==> src/rtl/calc_alu_sequencer.sv <==
// Multi-cycle add/sub/multiply sequencer for the 16-bit signed calculator.
// Every arithmetic step (magnitudes, add/sub, shift-add, sign fix) goes through one shared adder.
module calc_alu_sequencer #(
  parameter int WIDTH = 16
) (
  input  logic             clk,
  input  logic             nRST,
  input  logic             req_valid,
  output logic             req_ready,
  input  logic [1:0]       req_op,
  input  logic [WIDTH-1:0] req_a,
  input  logic [WIDTH-1:0] req_b,
  output logic             rsp_valid,
  input  logic             rsp_ready,
  output logic [WIDTH-1:0] rsp_result,
  output logic             rsp_overflow,
  output logic             rsp_error,
  output logic             busy
);

  localparam int AW = 2 * WIDTH;
  localparam logic [AW-1:0] POS_LIMIT = {{(WIDTH+1){1'b0}}, {(WIDTH-1){1'b1}}};
  localparam logic [AW-1:0] NEG_LIMIT = {{WIDTH{1'b0}}, 1'b1, {(WIDTH-1){1'b0}}};

  typedef enum logic [2:0] {
    IDLE,
    ADDSUB,
    MUL,
    SIGNFIX,
    DONE
  } state_t;

  state_t state, state_next;

  logic [WIDTH-1:0] a_q;
  logic [WIDTH-1:0] b_q;
  logic             sub_q;
  logic             neg_q;
  logic [AW-1:0]    acc;
  logic [AW-1:0]    mcand;
  logic [WIDTH-1:0] iter;

  logic [AW-1:0]    add_x;
  logic [AW-1:0]    add_y;
  logic             add_cin;
  logic [AW-1:0]    add_sum;
  logic [WIDTH-1:0] res_lo;
  logic             addsub_ovf;
  logic             mul_ovf;
  logic             accept;

  assign accept = (state == IDLE) && req_valid;

  // Operand steering for the single adder. In IDLE the two halves negate |a| and |b|
  // at once: the low half never carries out when b is negative (b != 0), so they stay independent.
  always_comb begin
    add_x   = '0;
    add_y   = '0;
    add_cin = 1'b0;
    case (state)
      IDLE: begin
        add_x   = {req_a ^ {WIDTH{req_a[WIDTH-1]}}, req_b ^ {WIDTH{req_b[WIDTH-1]}}};
        add_y   = {{(WIDTH-1){1'b0}}, req_a[WIDTH-1], {WIDTH{1'b0}}};
        add_cin = req_b[WIDTH-1];
      end
      ADDSUB: begin
        add_x   = {{WIDTH{1'b0}}, a_q};
        add_y   = {{WIDTH{1'b0}}, sub_q ? ~b_q : b_q};
        add_cin = sub_q;
      end
      MUL: begin
        add_x = acc;
        add_y = b_q[0] ? mcand : '0;
      end
      SIGNFIX: begin
        add_x   = neg_q ? ~acc : acc;
        add_cin = neg_q;
      end
      default: ;
    endcase
  end

  assign add_sum = add_x + add_y + {{(AW-1){1'b0}}, add_cin};
  assign res_lo  = add_sum[WIDTH-1:0];

  always_comb begin
    if (sub_q)
      addsub_ovf = (a_q[WIDTH-1] != b_q[WIDTH-1]) && (res_lo[WIDTH-1] != a_q[WIDTH-1]);
    else
      addsub_ovf = (a_q[WIDTH-1] == b_q[WIDTH-1]) && (res_lo[WIDTH-1] != a_q[WIDTH-1]);
  end

  assign mul_ovf = neg_q ? (acc > NEG_LIMIT) : (acc > POS_LIMIT);

  always_ff @(posedge clk or negedge nRST) begin
    if (!nRST)
      state <= IDLE;
    else
      state <= state_next;
  end

  always_comb begin
    state_next = state;
    case (state)
      IDLE: begin
        if (req_valid) begin
          case (req_op)
            2'b00, 2'b01: state_next = ADDSUB;
            2'b10:        state_next = MUL;
            default:      state_next = DONE;
          endcase
        end
      end
      ADDSUB:  state_next = DONE;
      MUL:     if (iter[WIDTH-1]) state_next = SIGNFIX;
      SIGNFIX: state_next = DONE;
      DONE:    if (rsp_ready) state_next = IDLE;
      default: state_next = IDLE;
    endcase
  end

  // Multiply walks magB LSB first while the multiplicand shifts left; iter is a one-hot step marker.
  always_ff @(posedge clk or negedge nRST) begin
    if (!nRST) begin
      a_q          <= '0;
      b_q          <= '0;
      sub_q        <= 1'b0;
      neg_q        <= 1'b0;
      acc          <= '0;
      mcand        <= '0;
      iter         <= '0;
      rsp_result   <= '0;
      rsp_overflow <= 1'b0;
      rsp_error    <= 1'b0;
    end else begin
      case (state)
        IDLE: begin
          if (accept) begin
            sub_q        <= req_op[0];
            neg_q        <= req_a[WIDTH-1] ^ req_b[WIDTH-1];
            acc          <= '0;
            iter         <= {{(WIDTH-1){1'b0}}, 1'b1};
            rsp_overflow <= 1'b0;
            rsp_error    <= 1'b0;
            if (req_op == 2'b10) begin
              a_q   <= add_sum[AW-1:WIDTH];
              b_q   <= add_sum[WIDTH-1:0];
              mcand <= {{WIDTH{1'b0}}, add_sum[AW-1:WIDTH]};
            end else begin
              a_q   <= req_a;
              b_q   <= req_b;
              mcand <= '0;
            end
            if (req_op == 2'b11) begin
              rsp_result <= '0;
              rsp_error  <= 1'b1;
            end
          end
        end
        ADDSUB: begin
          rsp_result   <= res_lo;
          rsp_overflow <= addsub_ovf;
        end
        MUL: begin
          acc   <= add_sum;
          mcand <= mcand << 1;
          b_q   <= b_q >> 1;
          iter  <= iter << 1;
        end
        SIGNFIX: begin
          rsp_result   <= res_lo;
          rsp_overflow <= mul_ovf;
        end
        default: ;
      endcase
    end
  end

  assign req_ready = (state == IDLE);
  assign busy      = (state != IDLE);
  assign rsp_valid = (state == DONE);

endmodule

==> config.mk <==
export PLATFORM = ihp-sg13g2
export DESIGN_NAME = calc_alu_sequencer
export DESIGN_NICKNAME = d
export VERILOG_FILES = /design/src/rtl/calc_alu_sequencer.sv
export SDC_FILE = /design/constraint.sdc
export NUM_CORES = 1
export LEC_CHECK = 0
export CAP_MARGIN = 20
export CORE_MARGIN = 22
export CORE_UTILIZATION = 45
export CTS_CLUSTER_SIZE = 6
export DETAILED_ROUTE_END_ITERATION = 8
export DONT_BUFFER_PORTS = 1
export GPL_ROUTABILITY_DRIVEN = 0
export SETUP_SLACK_MARGIN = 0.1
export SKIP_CTS_REPAIR_TIMING = 1
export SLEW_MARGIN = 10
export SYNTH_ARGS = -nofsm -noshare
export SYNTH_HDL_FRONTEND = slang
export SYNTH_SLANG_ARGS = --single-unit
==> constraint.sdc <==
create_clock -name clk -period 3.12 [get_ports clk]
set_input_delay 0.312 -clock clk [delete_from_list [all_inputs] [get_ports clk]]
set_output_delay 0.312 -clock clk [all_outputs]
set_load 0.005 [all_outputs]
==> results of run 1 <==
==> flip-flops by register name (all words and copies together) (netlist names) <==
name          flops
acc              32
mcand            32
a_q              16
b_q              16
iter             16
rsp_result       16
state             3
neg_q             1
rsp_error         1
rsp_overflow      1
sub_q             1
==> final timing paths <==
check                           slack [ns]   endpoint  depth (start not counted)       from
worst max register to register        0.24     a_q[3]                         16   state[0]
max in group asynchronous             2.94   mcand[7]                          0       nRST
worst min register to register        0.28   iter[10]                          2   iter[10]
worst max-delay path                  0.24     a_q[3]                         16   state[0]
worst min-delay path                  0.04   state[0]                          1  req_op[1]
min in group asynchronous             0.07  mcand[26]                          0       nRST
==> routing by layer <==
metal   global-route usage, %  part of all wire (%)  up-vias  routed length (um)
Metal1                      -                     -     4647                   -
Metal2                   23.2                    50     4404               21200
Metal3                   15.2                    45      316               19000
Metal4                  0.208                   4.8        3                2010
Metal5                      0                 0.028        -                  12
==> worst max-delay path, stage by stage, from the launching register on <==
cell and delay, ns:
dfrbpq_1 0.25, buf_1 0.19, nor2b_1 0.12, and2_1 0.18, buf_1 0.13, a22oi_1 0.23
o21ai_1 0.15, a221oi_1 0.21, nor2_1 0.07, or3_1 0.19, a221oi_1 0.16, buf_2 0.13
buf_1 0.13, nand2b_1 0.13, xnor2_1 0.24, a21oi_1 0.12, a21o_1 0.12
==> cell families (layout without fill, tap and decap cells) <==
logic type / Yosys count / after routing / share of synthesized area [%]
compound gates: 364 / 364 / 20.1
xor+xnor: 145 / 145 / 11.8
buf+inv: 193 / 244 / 8.16
flops: 135 / 135 / 37.0
mux: 9 / 9 / 0.914
simple gates: 457 / 457 / 22.0
==> final cells by class <==
class / instances / area (um2)
inverter: 67 / 365
clock inverter: 7 / 38.1
fill: 2297 / 19800
clock buffer: 49 / 1500
timing repair buffer: 121 / 894
multi-input combinational: 975 / 9800
sequential: 135 / 6610
==> report_power, final <==
group / internal, W / switching, W
registers: 0.00318 / 0.000382
logic: 0.00101 / 0.00182
clock network: 0.00152 / 0.000650
==> stage by stage <==
| stage | utilization [%] | cells | worst slack, ns | area (um2) | hold WS, ns |
|---|---|---|---|---|---|
| floorplan | - | 1303 | 0.850 | 17900 | 0.267 |
| global placement | 45.1 | 1293 | 0.331 | 17600 | 0.277 |
| detailed placement | 45.1 | 1293 | 0.244 | 17600 | 0.282 |
| CTS | 49.1 | 1349 | 0.246 | 19200 | 0.0255 |
| global route | 49.2 | 1354 | 0.0500 | 19200 | 0.0241 |
| finish | 49.2 | 1354 | 0.240 | 19200 | 0.0374 |
==> layout by cell type, fill, tap and decap left out <==
master / instances
o21ai_1: 184
nand2_1: 148
dfrbpq_1: 135
buf_1: 112
nand3_1: 96
xnor2_1: 79
a21oi_1: 75
inv_1: 74
nor2_1: 68
a22oi_1: 67
xor2_1: 66
buf_8: 33
and2_1: 28
a21o_1: 25
nor3_1: 20
nand2b_1: 16
buf_16: 16
or2_1: 14
a221oi_1: 13
and3_1: 12
nor4_1: 11
nor2b_1: 10
nand4_1: 10
mux2_1: 9
buf_2: 9
or4_1: 6
or3_1: 5
nand3b_1: 5
and4_1: 3
nor2b_2: 1
nor2_2: 1
nor3_2: 1
nor4_2: 1
nand2_2: 1
==> results.yml, run 1 <==
setup_path:
  setup_crit_path_kind: "flip-flop to flip-flop"
  worstPathArrival_ns: 3.14
  start_kind: "flip-flop"
  cp-end-kind: "flip-flop"
  critical_path_peak_fanout: 8
  cp_data_required_time_ns: 3.38
floorplanning:
  fp.dieH_um: 243
  start_util_pct: 45.7
  fp-row-count: 52
  nWellTaps: 0
  io_pins: 59
  fp.dieArea_um2: 59200
  fp.dieW_um: 243
  core_area_um2: 39100
drt:
  totalWireLength_mm: 42.2
  vias_per_cell: 6.92
  drtAntennaViolNets: 0
  firstDrtPassIters: 4
  drcViolationCount: 0
  iteration_0_drc_count_of_the_detailed_router: 668
  drt-wirelength-per-cell_um: 31.2
  dr_total_vias: 9370
yosys:
  most_common_cell_in_the_netlist: "o21ai_1"
  synth_fp_nets: 1341
  commonest_cells_in_the_synthesized_netlist: "o21ai_1, nand2_1, dfrbpq_1"
  synth.avg_cell_area_um2: 13.7
  synth_cell_types: 32
  synth_cells: 1303
  synth_top_cell_area_share_pct: 37.0
  ys_seq_elements: 135
  syn-cell-area_um2: 17900
  synth_area_leaders: "dfrbpq_1, o21ai_1, xnor2_1"
  yosysTopAreaCell: "dfrbpq_1"
  synth_top_flop_cell: "dfrbpq_1"
  synthesis.yosys.warnings: 1
  sequential_area_share_after_synthesis_pct: 37.0
clock_tree:
  tritoncts: "done"
  htreeDepth: 5
  clk_root_buffer_cell: "buf_8"
  number_of_cts_inserted_buffers: 49
  cts.sinks: 135
  cts-root-to-sink-buffers: 3
  clock_network_latency_to_the_later_pin_of_the_worst_skew_pair_ns: 0.37
  clk_pin_slew_ns: 0.02
place:
  io_buffer_count: 0
  final_hpwl_dp_mm: 32.7
layout:
  final_layout_size_suffix_gt1_share_pct: 4.65
  final_net_count: 1387
  num_antenna_cells: 0
  area_growth_syn_to_layout_pct: 7.59
global_routing:
  first_global_vias: 9115
  grt_pass1_wl_mm: 63.8
  grt_remaining_overflow: 0
  grt.total_usage_pct: 9.43
  maximum_number_of_pins_on_one_net_before_global_route_repair: 136
  antenna_found_initial: 0
power_and_ir_drop:
  max-vdd-ir-drop_mv: 6.72
  fin_total_pwr_w: 0.00857
  cellLeakagePower_nw: 1340
  power_density_nw_per_um2: 446
timing:
  fanout_violations: 1
  max_slew_margin_pct: 84.0
  setup-tns-final_ns: 0
  finalCriticalPeriod_ns: 2.88
  timing_worst_slew_pin_value_ns: 0.402
  fmax_ghz: 0.347
  final_slew_violations: 0
  finalClockSkew_ns: 0.00843
  rsz_0062_raised_after_global_routing: "yes"
  post-route-period-util_pct: 92.3
  finalHoldViolCount: 0
  setup-violations-final: 0
run_status:
  run_status: "complete, but fails checks"
  violations: "fanout limit"
min_path:
  worst_hold_path_type: "primary input to flip-flop"
run:
  drv_cap: 0
Note: power is estimated with default switching activity, not from simulation.
==> run 2: changes to the inputs <==
--- a/config.mk
+++ b/config.mk
@@ -7,7 +7,7 @@
 export LEC_CHECK = 0
 export CAP_MARGIN = 20
 export CORE_MARGIN = 22
-export CORE_UTILIZATION = 45
+export CORE_UTILIZATION = 39
 export CTS_CLUSTER_SIZE = 6
 export DETAILED_ROUTE_END_ITERATION = 8
 export DONT_BUFFER_PORTS = 1
==> constraint.sdc (replaced) <==
create_clock -name clk -period 3.18 [get_ports clk]
set_input_delay 0.318 -clock clk [delete_from_list [all_inputs] [get_ports clk]]
set_output_delay 0.318 -clock clk [all_outputs]
set_load 0.005 [all_outputs]
==> run 2 against run 1 <==
- the run still ends with fanout limit unresolved
- routed wire length grew 2.3%
- via count up 0.72%
- total power down 1.8%
- non-clock buffer count is 8 higher
- final cell count rose by 0.59%
- fmax down 2.3%
==> results.yml, run 2 (synthesis gave the netlist of run 1 again) <==
clock_tree:
  clk_root_buffer_cell: "buf_8"
  number_of_cts_inserted_buffers: 49
  tritoncts: "done"
  cts.sinks: 135
  clk_pin_slew_ns: 0.02
  cts-root-to-sink-buffers: 3
  htreeDepth: 5
  clock_network_latency_to_the_later_pin_of_the_worst_skew_pair_ns: 0.38
setup_path:
  critical_path_peak_fanout: 8
  cpLargestDelayFamily: "compound AO/OA/AOI/OAI gates"
  cpMostUsedCell: "a22oi_1"
  setup_crit_path_kind: "flip-flop to flip-flop"
  largest_stage_delay_on_the_critical_path_ns: 0.29
  crit_buf_inv: 2
  crit_path_top_delay_cell: "a22oi_1"
  cp_data_required_time_ns: 3.42
  worstPathArrival_ns: 3.19
  cp-end-kind: "flip-flop"
  critical_path.cell_chain: "buf_2 > nor2_2 > and2_1 > buf_1 > a22oi_1 > xor2_1 > and2_1 > a22oi_1 > o21ai_1 > a22oi_1 > o21ai_1 > a21oi_1 > xnor2_1 > a21o_1"
  start_kind: "flip-flop"
power_and_ir_drop:
  power_density_nw_per_um2: 437
  max-vdd-ir-drop_mv: 8.95
  cellLeakagePower_nw: 1720
floorplanning:
  fp.dieH_um: 258
  core_area_um2: 45200
  fp.dieW_um: 258
  fp.dieArea_um2: 66600
  io_pins: 59
  fp-row-count: 56
  start_util_pct: 39.5
  nWellTaps: 0
timing:
  fanout_violations: 1
  post-route-period-util_pct: 92.7
  final_slew_violations: 0
  setup-violations-final: 0
  rsz_0062_raised_after_global_routing: "no"
  finalClockSkew_ns: 0.0221
  setup-tns-final_ns: 0
  timing_worst_slew_pin_value_ns: 0.440
  finalHoldViolCount: 0
  finalCriticalPeriod_ns: 2.95
  fmax_ghz: 0.339
  max_slew_margin_pct: 82.5
run:
  drv_cap: 0
drt:
  vias_per_cell: 6.93
  drcViolationCount: 0
  drtAntennaViolNets: 0
  metal2Wirelength_mm: 21.2
  detailroute.wirelength.metal4_mm: 2.42
  dr_total_vias: 9437
  drt-wirelength-per-cell_um: 31.7
  firstDrtPassIters: 5
  detailroute.wirelength.metal3_mm: 19.5
  totalWireLength_mm: 43.2
  iteration_0_drc_count_of_the_detailed_router: 556
layout:
  post-route-util_pct: 42.6
  layout_commonest_cell: "o21ai_1"
  num_antenna_cells: 0
  num-fill-cells: 2811
  largest_registers: "acc: 32 flops, mcand: 32 flops"
  area_growth_syn_to_layout_pct: 7.89
  final_net_count: 1395
  final_layout_size_suffix_gt1_share_pct: 4.19
  layout.cells.most_common_list: "o21ai_1, nand2_1, dfrbpq_1"
min_path:
  worst_hold_path_type: "primary input to flip-flop"
global_routing:
  maximum_number_of_pins_on_one_net_before_global_route_repair: 136
  grt_pass1_wl_mm: 64.8
  first_global_vias: 9192
  antenna_found_initial: 0
  grt_remaining_overflow: 0
  grt.total_usage_pct: 8.57
run_status:
  run_status: "complete, but fails checks"
  violations: "fanout limit"
place:
  final_hpwl_dp_mm: 33.7
  io_buffer_count: 0
[run 2: stage by stage]
step	hold WS [ns]	instance area [um2]	total power, W	instances	setup WS [ns]
floorplan	0.267	17900	0.00543	1303	0.904
global placement	0.276	17600	0.00617	1293	0.230
detailed placement	0.283	17600	0.00621	1293	0.176
CTS	0.0256	19200	0.00836	1349	0.166
global route	0.0161	19300	0.00884	1362	0.0748
finish	0.0392	19300	0.00842	1362	0.231
[run 2: where the power goes]
group / switching [W] / internal (W) / total (W)
sequential: 0.000408 / 0.00312 / 0.00353
clock: 0.000646 / 0.00150 / 0.00214
combinational: 0.00174 / 0.00100 / 0.00275
[run 2: layout make-up]
class / instances / area (um2) / share of cell area, %
Clock buffer: 49 / 1500 / 7.81
Clock inverter: 7 / 38.1 / 0.198
Inverter: 67 / 365 / 1.89
Multi-Input combinational cell: 975 / 9790 / 50.8
Sequential cell: 135 / 6610 / 34.3
Timing Repair Buffer: 129 / 960 / 4.98
[run 2: routing by layer]
| layer | part of all wire, % | global-route usage, % | vias to the layer above |
|---|---|---|---|
| Metal5 | 0.20 | 0 | - |
| Metal4 | 5.6 | 0.417 | 10 |
| Metal3 | 45 | 14.0 | 336 |
| Metal2 | 49 | 20.7 | 4422 |
| Metal1 | - | - | 4669 |
[run 2: path summary, 6_finish.rpt]
check	from	endpoint	slack, ns	cells after the start
max in group asynchronous	nRST	mcand[8]	2.98	0
hold reg to reg	iter[9]	iter[10]	0.27	2
min in group asynchronous	nRST	mcand[18]	0.09	0
setup reg to reg	state[1]	mcand[8]	0.23	14
hold / removal	req_op[1]	state[0]	0.04	1
setup / recovery	state[1]	mcand[8]	0.23	14
==> run 3: changes to the inputs <==
--- a/config.mk
+++ b/config.mk
@@ -5,7 +5,7 @@
 export SDC_FILE = /design/constraint.sdc
 export NUM_CORES = 1
 export LEC_CHECK = 0
-export CAP_MARGIN = 20
+export ABC_AREA = 1
 export CORE_MARGIN = 22
 export CORE_UTILIZATION = 39
 export CTS_CLUSTER_SIZE = 6
==> run 3 against run 2 <==
- the flow finishes with violations (fanout limit, setup timing)
- register-to-register slack worse by 0.26 ns
- worst setup slack worse by 0.26 ns
- clock skew is 0.014 ns lower
- largest cell class unchanged
- synthesized area is 17% lower
- count of clock-buffer cells in the layout stayed put
- flip-flop and latch count stayed put
==> results.yml, run 3 <==
run_status:
  run_status: "complete, but fails checks"
  violations: "fanout limit, setup timing"
layout:
  area_growth_syn_to_layout_pct: 14.2
  final_net_count: 1230
  largest_registers: "acc: 32 flops, mcand: 32 flops"
  post-route-cell-area_um2: 17000
  num_antenna_cells: 0
  layout_commonest_cell: "nand2_1"
  num-fill-cells: 2295
  final_layout_size_suffix_gt1_share_pct: 9.19
  layout.cells.most_common_list: "nand2_1, o21ai_1, dfrbpq_1"
setup_path:
  worstPathArrival_ns: 3.46
  critical_path_peak_fanout: 4
  worstReg2RegEnd: "acc[30]"
  setup_crit_path_kind: "flip-flop to flip-flop"
  worstRegToRegCells: 39
  crit_path_top_delay_cell: "dfrbpq_2"
  cpMostUsedCell: "nand2_2"
  cp-end-kind: "flip-flop"
  cp_data_required_time_ns: 3.43
  reg2reg_slack_ns: -0.03
  largest_stage_delay_on_the_critical_path_ns: 0.20
  cp-startpoint: "state[1]"
  start_kind: "flip-flop"
  timing.rr.start: "state[1]"
floorplanning:
  io_pins: 59
  fp.dieH_um: 239
  fp.dieArea_um2: 57300
  nWellTaps: 0
  fp.dieW_um: 239
  core_area_um2: 37600
  start_util_pct: 39.6
  fp-row-count: 51
yosys:
  synth_area_leaders: "dfrbpq_1, nand2_1, o21ai_1"
  synthesis.yosys.warnings: 1
  synth_top_cell_area_share_pct: 44.5
  most_common_cell_in_the_netlist: "nand2_1"
  syn-cell-area_um2: 14900
  synth_fp_nets: 1106
  sequential_area_share_after_synthesis_pct: 44.5
  commonest_cells_in_the_synthesized_netlist: "nand2_1, o21ai_1, dfrbpq_1"
  synth.avg_cell_area_um2: 13.9
  synth_cell_types: 29
  synth_top_flop_cell: "dfrbpq_1"
  yosysTopAreaCell: "dfrbpq_1"
  ys_seq_elements: 135
  synth_cells: 1068
timing:
  fanout_violations: 1
  fmax_ghz: 0.312
  setup-violations-final: 3
  finalHoldWorstSlack_ns: 0.0595
  finalHoldViolCount: 0
  finalWorstSetupSlack_ns: -0.0295
  finalClockSkew_ns: 0.00807
  max_slew_margin_pct: 81.0
  final_slew_violations: 0
  finalCriticalPeriod_ns: 3.21
  rsz_0062_raised_after_global_routing: "yes"
  post-route-period-util_pct: 101
  timing_worst_slew_pin_value_ns: 0.476
min_path:
  worst_hold_path_type: "primary input to flip-flop"
  holdPathEnd: "sub_q"
  whs_path_depth: 2
  hold_path_startpoint: "req_op[0]"
power_and_ir_drop:
  p_int_w: 0.00557
  net-switching-power_w: 0.00259
  max-vdd-ir-drop_mv: 14.3
  power_density_nw_per_um2: 481
  power.share.combinational_pct: 32.0
  power.sequential.fraction_pct: 41.9
  clock_power_share_pct: 26.1
  cellLeakagePower_nw: 1370
  sw_frac_of_total_pct: 31.8
clock_tree:
  cts-root-to-sink-buffers: 3
  clock_network_latency_to_the_later_pin_of_the_worst_skew_pair_ns: 0.37
  tritoncts: "done"
  htreeDepth: 5
  cts.sinks: 135
  clk_root_buffer_cell: "buf_8"
  number_of_cts_inserted_buffers: 49
  clk_pin_slew_ns: 0.03
global_routing:
  grt_pass1_wl_mm: 51.7
  grt_remaining_overflow: 0
  grt.total_usage_pct: 7.84
  maximum_number_of_pins_on_one_net_before_global_route_repair: 136
  antenna_found_initial: 0
  first_global_vias: 7559
drt:
  firstDrtPassIters: 4
  vias_per_cell: 6.37
  drt-wirelength-per-cell_um: 28.6
  totalWireLength_mm: 34.3
  drtAntennaViolNets: 0
  drcViolationCount: 0
  iteration_0_drc_count_of_the_detailed_router: 387
  dr_total_vias: 7621
place:
  io_buffer_count: 0
  final_hpwl_dp_mm: 26.0
  placed_cell_area_um2: 15200
run:
  drv_cap: 0
run 3: critical path: cells and delay by family, from the launching register on:
| family | cells | cell delay (ns) |
|---|---|---|
| AOI/OAI and AO/OA | 5 | 0.61 |
| and+or+nand+nor | 32 | 2.12 |
| buffers and inverters | 2 | 0.19 |
| DFF | 1 | 0.20 |
run 3: final cells by class:
class	instances	area, um2	share of cell area [%]
clock buffers	49	1500	8.85
inverters	112	619	3.64
multi-input cells	766	7210	42.4
clock inverters	7	38.1	0.224
repair buffers	128	1000	5.88
flip-flops and latches	135	6620	39.0
run 3: power groups by stage:
stage	combinational (W)	clock (W)	sequential, W
4_1_cts	0.00251	0.00214	0.00343
5_1_grt	0.00290	0.00223	0.00349
2_1_floorplan	0.00183	0	0.00330
6_report	0.00261	0.00213	0.00343
3_5_place_dp	0.00250	0	0.00343
3_3_place_gp	0.00245	0	0.00344
run 3: kinds of logic (layout without fill, tap and decap cells):
kind of cell / after synthesis / count (layout) / share of synthesized area (%)
AO/OA/AOI/OAI: 250 / 250 / 16.8
XOR/XNOR: 67 / 67 / 6.54
AND/OR/NAND/NOR: 449 / 449 / 25.0
buffers and inverters: 167 / 296 / 7.21
flip-flops: 135 / 135 / 44.5
run 3: worst max-delay path by stage:
stage / endpoint / slack (ns) / depth (start not counted)
after floorplan: a_q[14] / 0.20 / 38
after global placement: a_q[12] / 0.05 / 37
after detailed placement: mcand[12] / -0.02 / 36
after CTS: a_q[14] / -0.05 / 36
after global routing: acc[30] / -0.26 / 39
final: acc[30] / -0.03 / 39
run 3: stage by stage:
stage,instances,total power (W),setup WS [ns],TNS [ns],utilization [%]
CTS,1175,0.00807,-0.0507,-0.238,44.6
floorplan,1068,0.00513,0.197,0,-
finish,1197,0.00817,-0.0295,-0.0825,45.2
global placement,1119,0.00589,0.0482,0,40.5
global route,1197,0.00862,-0.261,-3.06,45.2
detailed placement,1119,0.00593,-0.0190,-0.0686,40.5
run 3: metal layers:
| metal | wire [um] | vias up | global-route usage [%] |
|---|---|---|---|
| Metal4 | 1240 | 0 | 0.235 |
| Metal5 | 0 | - | 0 |
| Metal2 | 17100 | 3544 | 18.3 |
| Metal1 | - | 3902 | - |
| Metal3 | 15900 | 175 | 13.3 |
